`src/rtl/uart_pkg.sv`:
```
// Shared definitions for the Uart8 transmit arbiter: byte width, FSM states
// and an index-width helper.
package uart_pkg;

    localparam int UART_DATA_W = 8;

    typedef enum logic [2:0] {
        DRAIN     = 3'd0,
        IDLE      = 3'd1,
        START     = 3'd2,
        WAIT_BUSY = 3'd3,
        WAIT_DONE = 3'd4,
        GAP       = 3'd5
    } tx_state_t;

    // Index width that never collapses to zero bits for a single requester
    function automatic int idx_width(input int n);
        return (n > 1) ? $clog2(n) : 1;
    endfunction

endpackage

```
`src/rtl/uart_tx_arbiter_rr.sv`:
```
// Combinational round-robin picker: the first requester strictly after ptr
// (with wrap) wins; ptr itself is searched last.
module rr_arbiter
    import uart_pkg::*;
#(
    parameter int N = 4,
    parameter int W = idx_width(N)
) (
    input  logic [N-1:0] req,
    input  logic [W-1:0] ptr,
    output logic [N-1:0] gnt,
    output logic [W-1:0] idx
);

    logic         found;
    logic [W-1:0] pos;

    always_comb begin
        gnt   = '0;
        idx   = '0;
        found = 1'b0;
        pos   = '0;
        for (int k = 1; k <= N; k++) begin
            pos = W'((int'(ptr) + k) % N);
            if (!found && req[pos]) begin
                found    = 1'b1;
                gnt[pos] = 1'b1;
                idx      = pos;
            end
        end
    end

endmodule

```
`src/rtl/uart_tx_arbiter.sv`:
```
// Shares one Uart8 transmitter among NUM_REQ byte sources with round-robin
// arbitration, per-requester packet locking and a txStart-to-txBusy timeout.
module uart_tx_arbiter
    import uart_pkg::*;
#(
    parameter int  NUM_REQ        = 4,
    parameter int  TIMEOUT_CYCLES = 16,
    parameter int  IDLE_GAP       = 0,
    localparam int GW             = idx_width(NUM_REQ)
) (
    input  logic                           clk,
    input  logic                           rstN,
    input  logic [NUM_REQ-1:0]             reqValid,
    input  logic [UART_DATA_W*NUM_REQ-1:0] reqData,
    input  logic [NUM_REQ-1:0]             reqLast,
    output logic [NUM_REQ-1:0]             reqReady,
    output logic [GW-1:0]                  grantId,
    output logic                           txEn,
    output logic                           txStart,
    output logic [UART_DATA_W-1:0]         txData,
    input  logic                           txBusy,
    input  logic                           txDone,
    output logic                           sentPulse,
    output logic                           errTimeout
);

    localparam int TW = $clog2(TIMEOUT_CYCLES + 1);
    localparam int CW = (IDLE_GAP > 1) ? $clog2(IDLE_GAP) : 1;
    localparam logic [TW-1:0] TIMER_LAST = TW'(TIMEOUT_CYCLES - 1);
    localparam logic [TW-1:0] TIMER_SAT  = TW'(TIMEOUT_CYCLES);
    localparam logic [CW-1:0] GAP_LAST   = CW'((IDLE_GAP > 0) ? IDLE_GAP - 1 : 0);
    localparam bit            HAS_GAP    = (IDLE_GAP > 0);

    tx_state_t                state;
    logic [GW-1:0]            rr_ptr;
    logic                     lock;
    logic [TW-1:0]            timer;
    logic [CW-1:0]            gap_cnt;
    logic [NUM_REQ-1:0]       arb_gnt;
    logic [GW-1:0]            arb_idx;
    logic [GW-1:0]            sel_idx;
    logic [UART_DATA_W-1:0]   sel_byte;
    logic                     accept;

    rr_arbiter #(
        .N (NUM_REQ),
        .W (GW)
    ) u_rr (
        .req (reqValid),
        .ptr (rr_ptr),
        .gnt (arb_gnt),
        .idx (arb_idx)
    );

    // While a packet holds the lock only its owner may be accepted
    always_comb begin
        reqReady = '0;
        if (state == IDLE) begin
            if (lock) begin
                reqReady[grantId] = reqValid[grantId];
            end else begin
                reqReady = arb_gnt;
            end
        end
    end

    assign sel_idx = lock ? grantId : arb_idx;
    assign accept  = |(reqValid & reqReady);

    always_comb begin
        sel_byte = '0;
        for (int i = 0; i < NUM_REQ; i++) begin
            if (GW'(i) == sel_idx) begin
                sel_byte = reqData[i*UART_DATA_W +: UART_DATA_W];
            end
        end
    end

    // Reported in the cycle the last allowed wait elapses, so it lands
    // exactly TIMEOUT_CYCLES after the txStart strobe
    assign errTimeout = (state == WAIT_BUSY) && !txDone && !txBusy && (timer == TIMER_LAST);

    always_ff @(posedge clk or negedge rstN) begin
        if (!rstN) begin
            state     <= DRAIN;
            rr_ptr    <= GW'(NUM_REQ - 1);
            lock      <= 1'b0;
            timer     <= '0;
            gap_cnt   <= '0;
            grantId   <= '0;
            txEn      <= 1'b0;
            txStart   <= 1'b0;
            txData    <= '0;
            sentPulse <= 1'b0;
        end else begin
            txEn      <= 1'b1;
            txStart   <= 1'b0;
            sentPulse <= 1'b0;
            case (state)
                DRAIN: begin
                    if (!txBusy) begin
                        state <= IDLE;
                    end
                end
                IDLE: begin
                    if (accept) begin
                        txData  <= sel_byte;
                        grantId <= sel_idx;
                        rr_ptr  <= sel_idx;
                        lock    <= ~reqLast[sel_idx];
                        txStart <= 1'b1;
                        state   <= START;
                    end
                end
                START: begin
                    timer <= '0;
                    state <= WAIT_BUSY;
                end
                // A done pulse counts as completion even if busy was never seen
                WAIT_BUSY, WAIT_DONE: begin
                    if (txDone) begin
                        sentPulse <= 1'b1;
                        gap_cnt   <= '0;
                        if (HAS_GAP) begin
                            state <= GAP;
                        end else begin
                            state <= IDLE;
                        end
                    end else if (state == WAIT_BUSY) begin
                        if (txBusy) begin
                            state <= WAIT_DONE;
                        end else if (timer == TIMER_LAST) begin
                            lock  <= 1'b0;
                            state <= IDLE;
                        end else if (timer != TIMER_SAT) begin
                            timer <= timer + 1'b1;
                        end
                    end
                end
                GAP: begin
                    if (gap_cnt == GAP_LAST) begin
                        state <= IDLE;
                    end else begin
                        gap_cnt <= gap_cnt + 1'b1;
                    end
                end
                default: state <= DRAIN;
            endcase
        end
    end

endmodule

```
`config.mk`:
```
export PLATFORM = asap7
export DESIGN_NAME = uart_tx_arbiter
export DESIGN_NICKNAME = d
export VERILOG_FILES = /design/src/rtl/uart_pkg.sv /design/src/rtl/uart_tx_arbiter_rr.sv /design/src/rtl/uart_tx_arbiter.sv
export SDC_FILE = /design/constraint.sdc
export NUM_CORES = 1
export LEC_CHECK = 0
export ABC_AREA = 1
export BUFFER_PORTS_ARGS = -buffer_cell BUFx3_ASAP7_75t_R
export CORE_ASPECT_RATIO = 1.1
export CORE_UTILIZATION = 35
export CORNER = BC
export DETAILED_ROUTE_END_ITERATION = 10
export SETUP_SLACK_MARGIN = 50.0
export SLEW_MARGIN = 10
export SYNTH_ARGS = -nofsm -noshare
export SYNTH_HDL_FRONTEND = slang
export SYNTH_SLANG_ARGS = --single-unit
```
`constraint.sdc`:
```
# times in ps, capacitances in fF
create_clock -name clk -period 505 [get_ports clk]
set_input_delay 75.75 -clock clk [delete_from_list [all_inputs] [get_ports clk]]
set_output_delay 75.75 -clock clk [all_outputs]
set_load 2 [all_outputs]
```
==> results of run 1 <==
[layer usage]
| metal | share of wire, % | up-vias |
|---|---|---|
| M2 | 39 | 1461 |
| M1 | - | 1157 |
| M7 | 0 | - |
| M4 | 11 | 21 |
| M6 | 0 | 0 |
| M5 | 2.5 | 0 |
| M3 | 48 | 129 |
[critical path: stages (launching register included)]
cell,delay [ps]
DFFASRHQNx1,86
NAND2x1,44
INVx1,25
OAI22x1,23
NAND2x2,19
NOR2x2,17
NAND3x1,15
INVx2,8
OAI21x1,7
AOI21x1,25
BUFx3,20
[path summary, 6_finish.rpt]
kind,from,end,slack [ps],cells past startpoint
max,rr_ptr[1],reqReady[2],96,10
max in group asynchronous,rstN,rr_ptr[1],432,1
max reg2reg,rr_ptr[1],txData[7],131,13
min,rstN,sentPulse,36,1
min in group clk,grantId[1],grantId[1],46,1
min reg2reg,grantId[1],grantId[1],46,1
[logic make-up (layout without fill, tap and decap cells)]
family	after synthesis	after routing	synth area share (%)
simple gates	119	119	34.1
buf+inv	94	156	13.1
compound gates	86	86	27.7
flops	24	24	24.5
other cells	1	25	0.118
xor+xnor	1	1	0.472
[cells in the final DEF (no fill, tap or decap)]
cell          n
XOR2x1        1
NOR2x2        7
INVx2         4
OR4x1         1
NAND2x1      27
INVx4         1
AOI22x1       1
NOR3x1        2
AND4x1        1
TIEHIx1      25
AO21x1        8
NOR2x1       35
BUFx3        62
OAI21x1      27
AOI21x1      21
OAI22x1      13
BUFx2         3
INVx1        85
AND2x2        9
NOR3x2        1
AOI211x1      4
DFFASRHQNx1  24
OA21x2       11
NAND3x1       7
AND3x1       13
NAND2x2      16
AO32x1        1
INVx3         1
[layout make-up]
class / instances / area share (%)
tie: 25 / 2.41
clock buffer: 3 / 0.483
timing repair buffer: 62 / 12.0
tap: 78 / 5.02
inverter: 90 / 8.91
sequential: 24 / 20.1
multi-input combinational: 206 / 51.0
clock inverter: 1 / 0.161
[registers in the layout, summed over array words and instances (netlist names)]
register	count
rr_ptr	2
timer	5
state	3
txEn	1
lock	1
grantId	2
txStart	1
sentPulse	1
txData	8
[stage by stage]
stage,instance area (um^2),util (%),hold slack (ps)
floorplan,38.1,-,42.3
global placement,45.0,43.7,47.1
detailed placement,45.0,43.7,46.8
CTS,45.3,44.0,36.0
global route,45.3,44.0,32.7
finish,45.3,44.0,36.5
==> impl_metrics.tcl, run 1 <==
set metrics [dict create \
    synthCells 325 \
    setup_violations 0 \
    ys.flop_type "DFFASRHQNx1" \
    slew_headroom_pct 67.9 \
    diodes 0 \
    fmax_mhz 2450 \
    ant_nets 0 \
    syn_avg_cell_area_um2 0.114 \
    period_minus_slack_ps 409 \
    first_pass_iters 4 \
    hold_buffers 0 \
    area_growth_pct 22.2 \
    wire_per_inst_um 1.47 \
    gr-usage-m4_pct 2.66 \
    synthTopCellsByArea "DFFASRHQNx1 (25%), INVx1 (10%), OAI21x1 (8.5%)" \
    tns_ps 0 \
    crit_path_end_kind "output pin" \
    clock_path_buffers 2 \
    cts_tree "done" \
    placed_cells 485 \
    yosysMostFrequentCell "INVx1" \
    worstHoldPathType "primary input to async pin" \
    drt_wl_total_um 720 \
    cap_violations 0 \
    seqCellArea_um2 9.10 \
    initial_core_util_pct 36.0 \
    yosys.area.top_type "DFFASRHQNx1" \
    ys_types 27 \
    crit_type "flip-flop to output pin" \
    setup_ws_ps 96.1 \
    num-fill-cells 562 \
    via_per_inst 5.66 \
    synth_top_cell_area_share_pct 24.5 \
    crit_path_max_fanout 11 \
    start_kind "flip-flop" \
    gr-max-usage-layer "M2" \
    grt_pass1_vias 2719 \
    postCtsSetupBuffers 0 \
    worstPathArrival_ps 333 \
    m3WireLength_um 342 \
    clock-root-buffer "BUFx2" \
    synthArstFlopShare_pct 100 \
    num_rows 39 \
    core_um2 103 \
    drt_iter0_drc 64 \
    gp_congestion 0.548 \
    die_h_um 12.8 \
    finalNonFillerCells 489 \
    period_share_pct 81.0 \
    ys_ff_latch 24 \
    vias 2768 \
    fin_skew_ps 3.92 \
    cp_data_required_time_ps 429 \
    overflow 0 \
    fin_nets 456 \
    clkLatencyLatePin_ps 37 \
    numPortBuffers 61 \
    hold_violations 0 \
    hpwl_um 635 \
    rsz0062_at_grt "no" \
    status "finished, final reports clean" \
    die_area_um2 151 \
    ios 62 \
    numCtsBuffers 3 \
    cts.sinks 24 \
    cts_resized 0 \
    cts-htree-levels 1 \
    drc 0 \
    ys_warn_count 1 \
    drive_gt1_share_pct 28.0 \
    multi_input_area_um2 23.1 \
    grt_max_degree 25 \
    wl_m2_um 282 \
    synth_area_um2 37.1 \
    m2_usage_pct 13.8 \
    yosys-top-cells-count "INVx1 (85), NOR2x1 (35), NAND2x1 (27), OAI21x1 (27), DFFASRHQNx1 (24)" \
    die_w_um 11.8 \
    post-place-ws_ps 137 \
    grtUsagem3_pct 12.3 \
    worst_pin_slew_ps 103 \
    yosysSeqAreaShare_pct 24.5 \
    clk_pin_slew_ps 32 \
    grtUsageTotal_pct 6.17 \
    maxSlewViolCount 0 \
    grt_pass1_wl_um 1240 \
    m4_length_um 76 \
]
Power of run 1 is left out: the tool's default activity adds up to more than one toggle a clock period on the data nets, which glitch-free logic cannot reach.
==> run 2, diff against run 1 <==
- clock period: 505 -> 430 ps (I/O delays scaled with it)
==> run 2 against run 1 <==
Against the previous run: highest routed layer unchanged; clock skew is 1.1 ps higher; register-to-register slack got worse by 36 ps; die area is the same.
==> impl_metrics.tcl, run 2 (synthesis gave the netlist of run 1 again) <==
set metrics [dict create \
    reg_top3 "txData x8, timer x5, state x3" \
    grt_pass1_wl_um 1240 \
    regMostFlops "txData" \
    crit_type "flip-flop to output pin" \
    setup_ws_ps 70.5 \
    drive_gt1_share_pct 28.8 \
    diodes 0 \
    drt_iter0_drc 19 \
    die_h_um 12.8 \
    core_um2 103 \
    start_kind "flip-flop" \
    crit_path_end_kind "output pin" \
    rsz0062_at_grt "no" \
    cts-htree-levels 1 \
    worstHoldPathType "primary input to async pin" \
    hpwl_um 637 \
    worst_pin_slew_ps 86.4 \
    grt_pass1_vias 2706 \
    reg2reg_depth 14 \
    drt_wl_total_um 739 \
    clock_path_buffers 2 \
    setup_violations 0 \
    numPortBuffers 61 \
    initial_core_util_pct 36.0 \
    cp_data_required_time_ps 366 \
    clkLatencyLatePin_ps 38 \
    overflow 0 \
    area_growth_pct 23.3 \
    cts_tree "done" \
    period_minus_slack_ps 359 \
    vias 2762 \
    clock-root-buffer "BUFx2" \
    cts.sinks 24 \
    fin_skew_ps 5.03 \
    fin_nets 461 \
    period_share_pct 83.6 \
    maxSlewViolCount 0 \
    num-fill-cells 567 \
    drc 0 \
    cts_resized 0 \
    via_per_inst 5.59 \
    gp_congestion 0.556 \
    numCtsBuffers 3 \
    wire_per_inst_um 1.50 \
    hold_violations 0 \
    grtUsageTotal_pct 6.20 \
    cap_violations 0 \
    first_pass_iters 4 \
    clk_pin_slew_ps 33 \
    post-place-ws_ps 85.2 \
    largest_register_ffs 8 \
    worstPathArrival_ps 295 \
    slew_headroom_pct 73.0 \
    final_cell_mix "INVx1 (85), BUFx3 (67), NOR2x1 (35)" \
    num_rows 39 \
    ant_nets 0 \
    tns_ps 0 \
    layout_commonest_cell "INVx1" \
    die_w_um 11.8 \
    ios 62 \
    grt_max_degree 25 \
    status "finished, final reports clean" \
    fmax_mhz 2780 \
    die_area_um2 151 \
    crit_path_max_fanout 11 \
]
run 2: through the flow:
step           area, um^2  hold slack (ps)  utilization [%]  std cells
4_1_cts              45.4             24.2             44.1        490
2_1_floorplan        38.1             38.7                -        349
3_5_place_dp         45.1             45.1             43.8        486
3_3_place_gp         45.1             45.5             43.8        486
5_1_grt              45.8             22.5             44.5        494
6_report             45.8             24.3             44.5        494
run 2: repair_timing:
action	4_1_cts	5_1_grt
setup buffers	0	4
setup endpoints to repair	0	3
hold buffers	0	0
run 2: cell type report:
type,instances,area (um^2),area share [%]
clock buffer,3,0.219,0.478
tie,25,1.09,2.39
multi-input combinational,206,23.1,50.5
clock inverter,1,0.0729,0.159
tap,78,2.27,4.97
timing repair buffer,67,5.86,12.8
sequential,24,9.10,19.9
inverter,90,4.04,8.83
run 2: worst paths after layout:
kind / from / end / slack [ps]
min in group clk: txDone / sentPulse / 35
min reg2reg: grantId[1] / grantId[1] / 45
max: rr_ptr[1] / reqReady[2] / 71
max reg2reg: rr_ptr[1] / txData[7] / 96
min: rstN / sentPulse / 24
max in group asynchronous: rstN / rr_ptr[1] / 367
run 2: layer usage:
| metal | part of all wire (%) | vias to the layer above | track usage (%) | routed length [um] |
|---|---|---|---|---|
| M1 | - | 1166 | - | - |
| M2 | 39 | 1436 | 13.3 | 287 |
| M3 | 48 | 143 | 12.8 | 358 |
| M4 | 10 | 17 | 2.72 | 77 |
| M5 | 2.2 | 0 | 1.39 | 16 |
| M6 | 0 | 0 | 0 | 0 |
| M7 | 0 | - | 0 | 0 |
run 2: critical path, cell delays in order (launching register included):
cell and delay (ps):
DFFASRHQNx1 43, BUFx3 27, NAND2x1 28, INVx1 22, OAI22x1 22, NAND2x2 18
NOR2x2 17, NAND3x1 15, INVx2 8, OAI21x1 7, AOI21x1 25, BUFx3 21
Power of run 2 is left out for the same reason.
==> run 3, diff against run 2 <==
- clock period: 430 -> 360 ps (I/O delays scaled with it)
==> run 3 against run 2 <==
Against the previous run: cell area rose by 7.2%; worst setup slack got worse by 35 ps; first-iteration DRC count unchanged; highest routed layer unchanged; core utilization rose by 3.2 points.
==> impl_metrics.tcl, run 3 (synthesis gave the netlist of run 1 again) <==
set metrics [dict create \
    ios 62 \
    worstHoldPathType "primary input to async pin" \
    period_minus_slack_ps 325 \
    cap_violations 0 \
    reg2reg_depth 17 \
    grt_max_degree 25 \
    critPathSlowestCell "DFFASRHQNx1" \
    final_cell_mix "BUFx3 (87), INVx1 (84), NOR2x1 (34)" \
    crit_path_end_kind "output pin" \
    first_pass_iters 3 \
    diodes 0 \
    overflow 0 \
    clkLatencyLatePin_ps 39 \
    start_kind "flip-flop" \
    worst_pin_slew_ps 61.3 \
    rrSetupSlack_ps 42 \
    slew_headroom_pct 80.9 \
    m2_usage_pct 14.7 \
    numPortBuffers 61 \
    via_per_inst 5.58 \
    vias 2919 \
    area_growth_pct 32.2 \
    core_um2 103 \
    reg_top3 "txData x8, timer x5, state x3" \
    drt_wl_total_um 797 \
    grt_pass1_wl_um 1370 \
    critPathTopFamily "buffers and inverters" \
    clk_pin_slew_ps 34 \
    fin_skew_ps 5.02 \
    largest_register_ffs 8 \
    regMostFlops "txData" \
    hpwl_um 647 \
    fin_nets 490 \
    status "finished, final reports clean" \
    cts_tree "done" \
    clock-root-buffer "BUFx2" \
    crit_buf_inv 4 \
    die_h_um 12.8 \
    grtUsagem3_pct 14.1 \
    numCtsBuffers 3 \
    cts-htree-levels 1 \
    rsz0062_at_grt "yes" \
    hold_buffers 0 \
    path_cells "BUFx5 > AND2x2 > OAI21x1 > NAND2x2 > BUFx3 > BUFx3 > NOR2x1 > OAI21x1 > NAND2x1 > OAI21x1 > AOI21x1 > BUFx3" \
    drc 0 \
    grtUsageTotal_pct 6.90 \
    wire_per_inst_um 1.52 \
    crit_type "flip-flop to output pin" \
    drt_iter0_drc 19 \
    tns_ps 0 \
    num_rows 39 \
    die_area_um2 151 \
    gr-usage-m4_pct 2.82 \
    setup_violations 0 \
    hold_violations 0 \
    worstPathArrival_ps 271 \
    initial_core_util_pct 36.0 \
    grt_pass1_vias 2907 \
    finalNonFillerCells 523 \
    clock_path_buffers 2 \
    maxSlewViolCount 0 \
    cts.sinks 24 \
    fmax_mhz 3080 \
    gp_congestion 0.558 \
    slowest_delay_ps 50 \
    placed_cells 487 \
    period_share_pct 90.2 \
    gr-max-usage-layer "M2" \
    drive_gt1_share_pct 34.6 \
    ant_nets 0 \
    cp_data_required_time_ps 306 \
    r2r_start "rr_ptr[0]" \
    die_w_um 11.8 \
    layout_commonest_cell "BUFx3" \
    r2r_end "txData[5]" \
    crit_path_max_fanout 9 \
]
-- run 3: worst max path at each step --
stage                    from           to  slack [ps]  cells past startpoint
finish              rr_ptr[0]  reqReady[3]          35                     12
global route        rr_ptr[0]  reqReady[3]          24                     12
CTS                 rr_ptr[0]  reqReady[1]          32                     12
detailed placement  rr_ptr[0]    txData[5]          22                     13
global placement    rr_ptr[0]    txData[0]          27                     13
floorplan           rr_ptr[0]    txData[0]          56                     14
-- run 3: through the flow --
stage          setup WS [ps]  hold WS, ps  area [um^2]  util (%)
3_5_place_dp            22.3         42.8         45.2      43.9
6_report                35.4         12.4         49.0      47.6
3_3_place_gp            26.7         42.5         45.2      43.9
2_1_floorplan           56.2         28.2         38.1         -
4_1_cts                 32.3         11.9         48.7      47.3
5_1_grt                 23.8         8.59         49.0      47.6
-- run 3: final cells by class --
class / instances / area, um^2
inverter: 90 / 4.05
sequential: 24 / 9.10
tap: 78 / 2.27
clock buffer: 3 / 0.219
tie: 25 / 1.09
fill: 604 / 53.9
timing repair buffer: 95 / 8.75
multi-input combinational: 207 / 23.5
clock inverter: 1 / 0.0729
-- run 3: routing by layer --
layer / routed length [um] / vias up / share of wire (%)
M5: 26 / 0 / 3.3
M6: 0 / 0 / 0
M2: 298 / 1549 / 37
M4: 74 / 24 / 9.3
M1: - / 1226 / -
M3: 397 / 120 / 50
M7: 0 / - / 0
-- run 3: timing repair --
action / in CTS / in global routing
pin swaps: 17 / 9
setup endpoints to repair: 21 / 20
cloned: 1 / 0
setup buffers: 28 / 3
hold endpoints to repair: 0 / 0
resized for setup: 7 / 1
Power of run 3 is left out for the same reason.
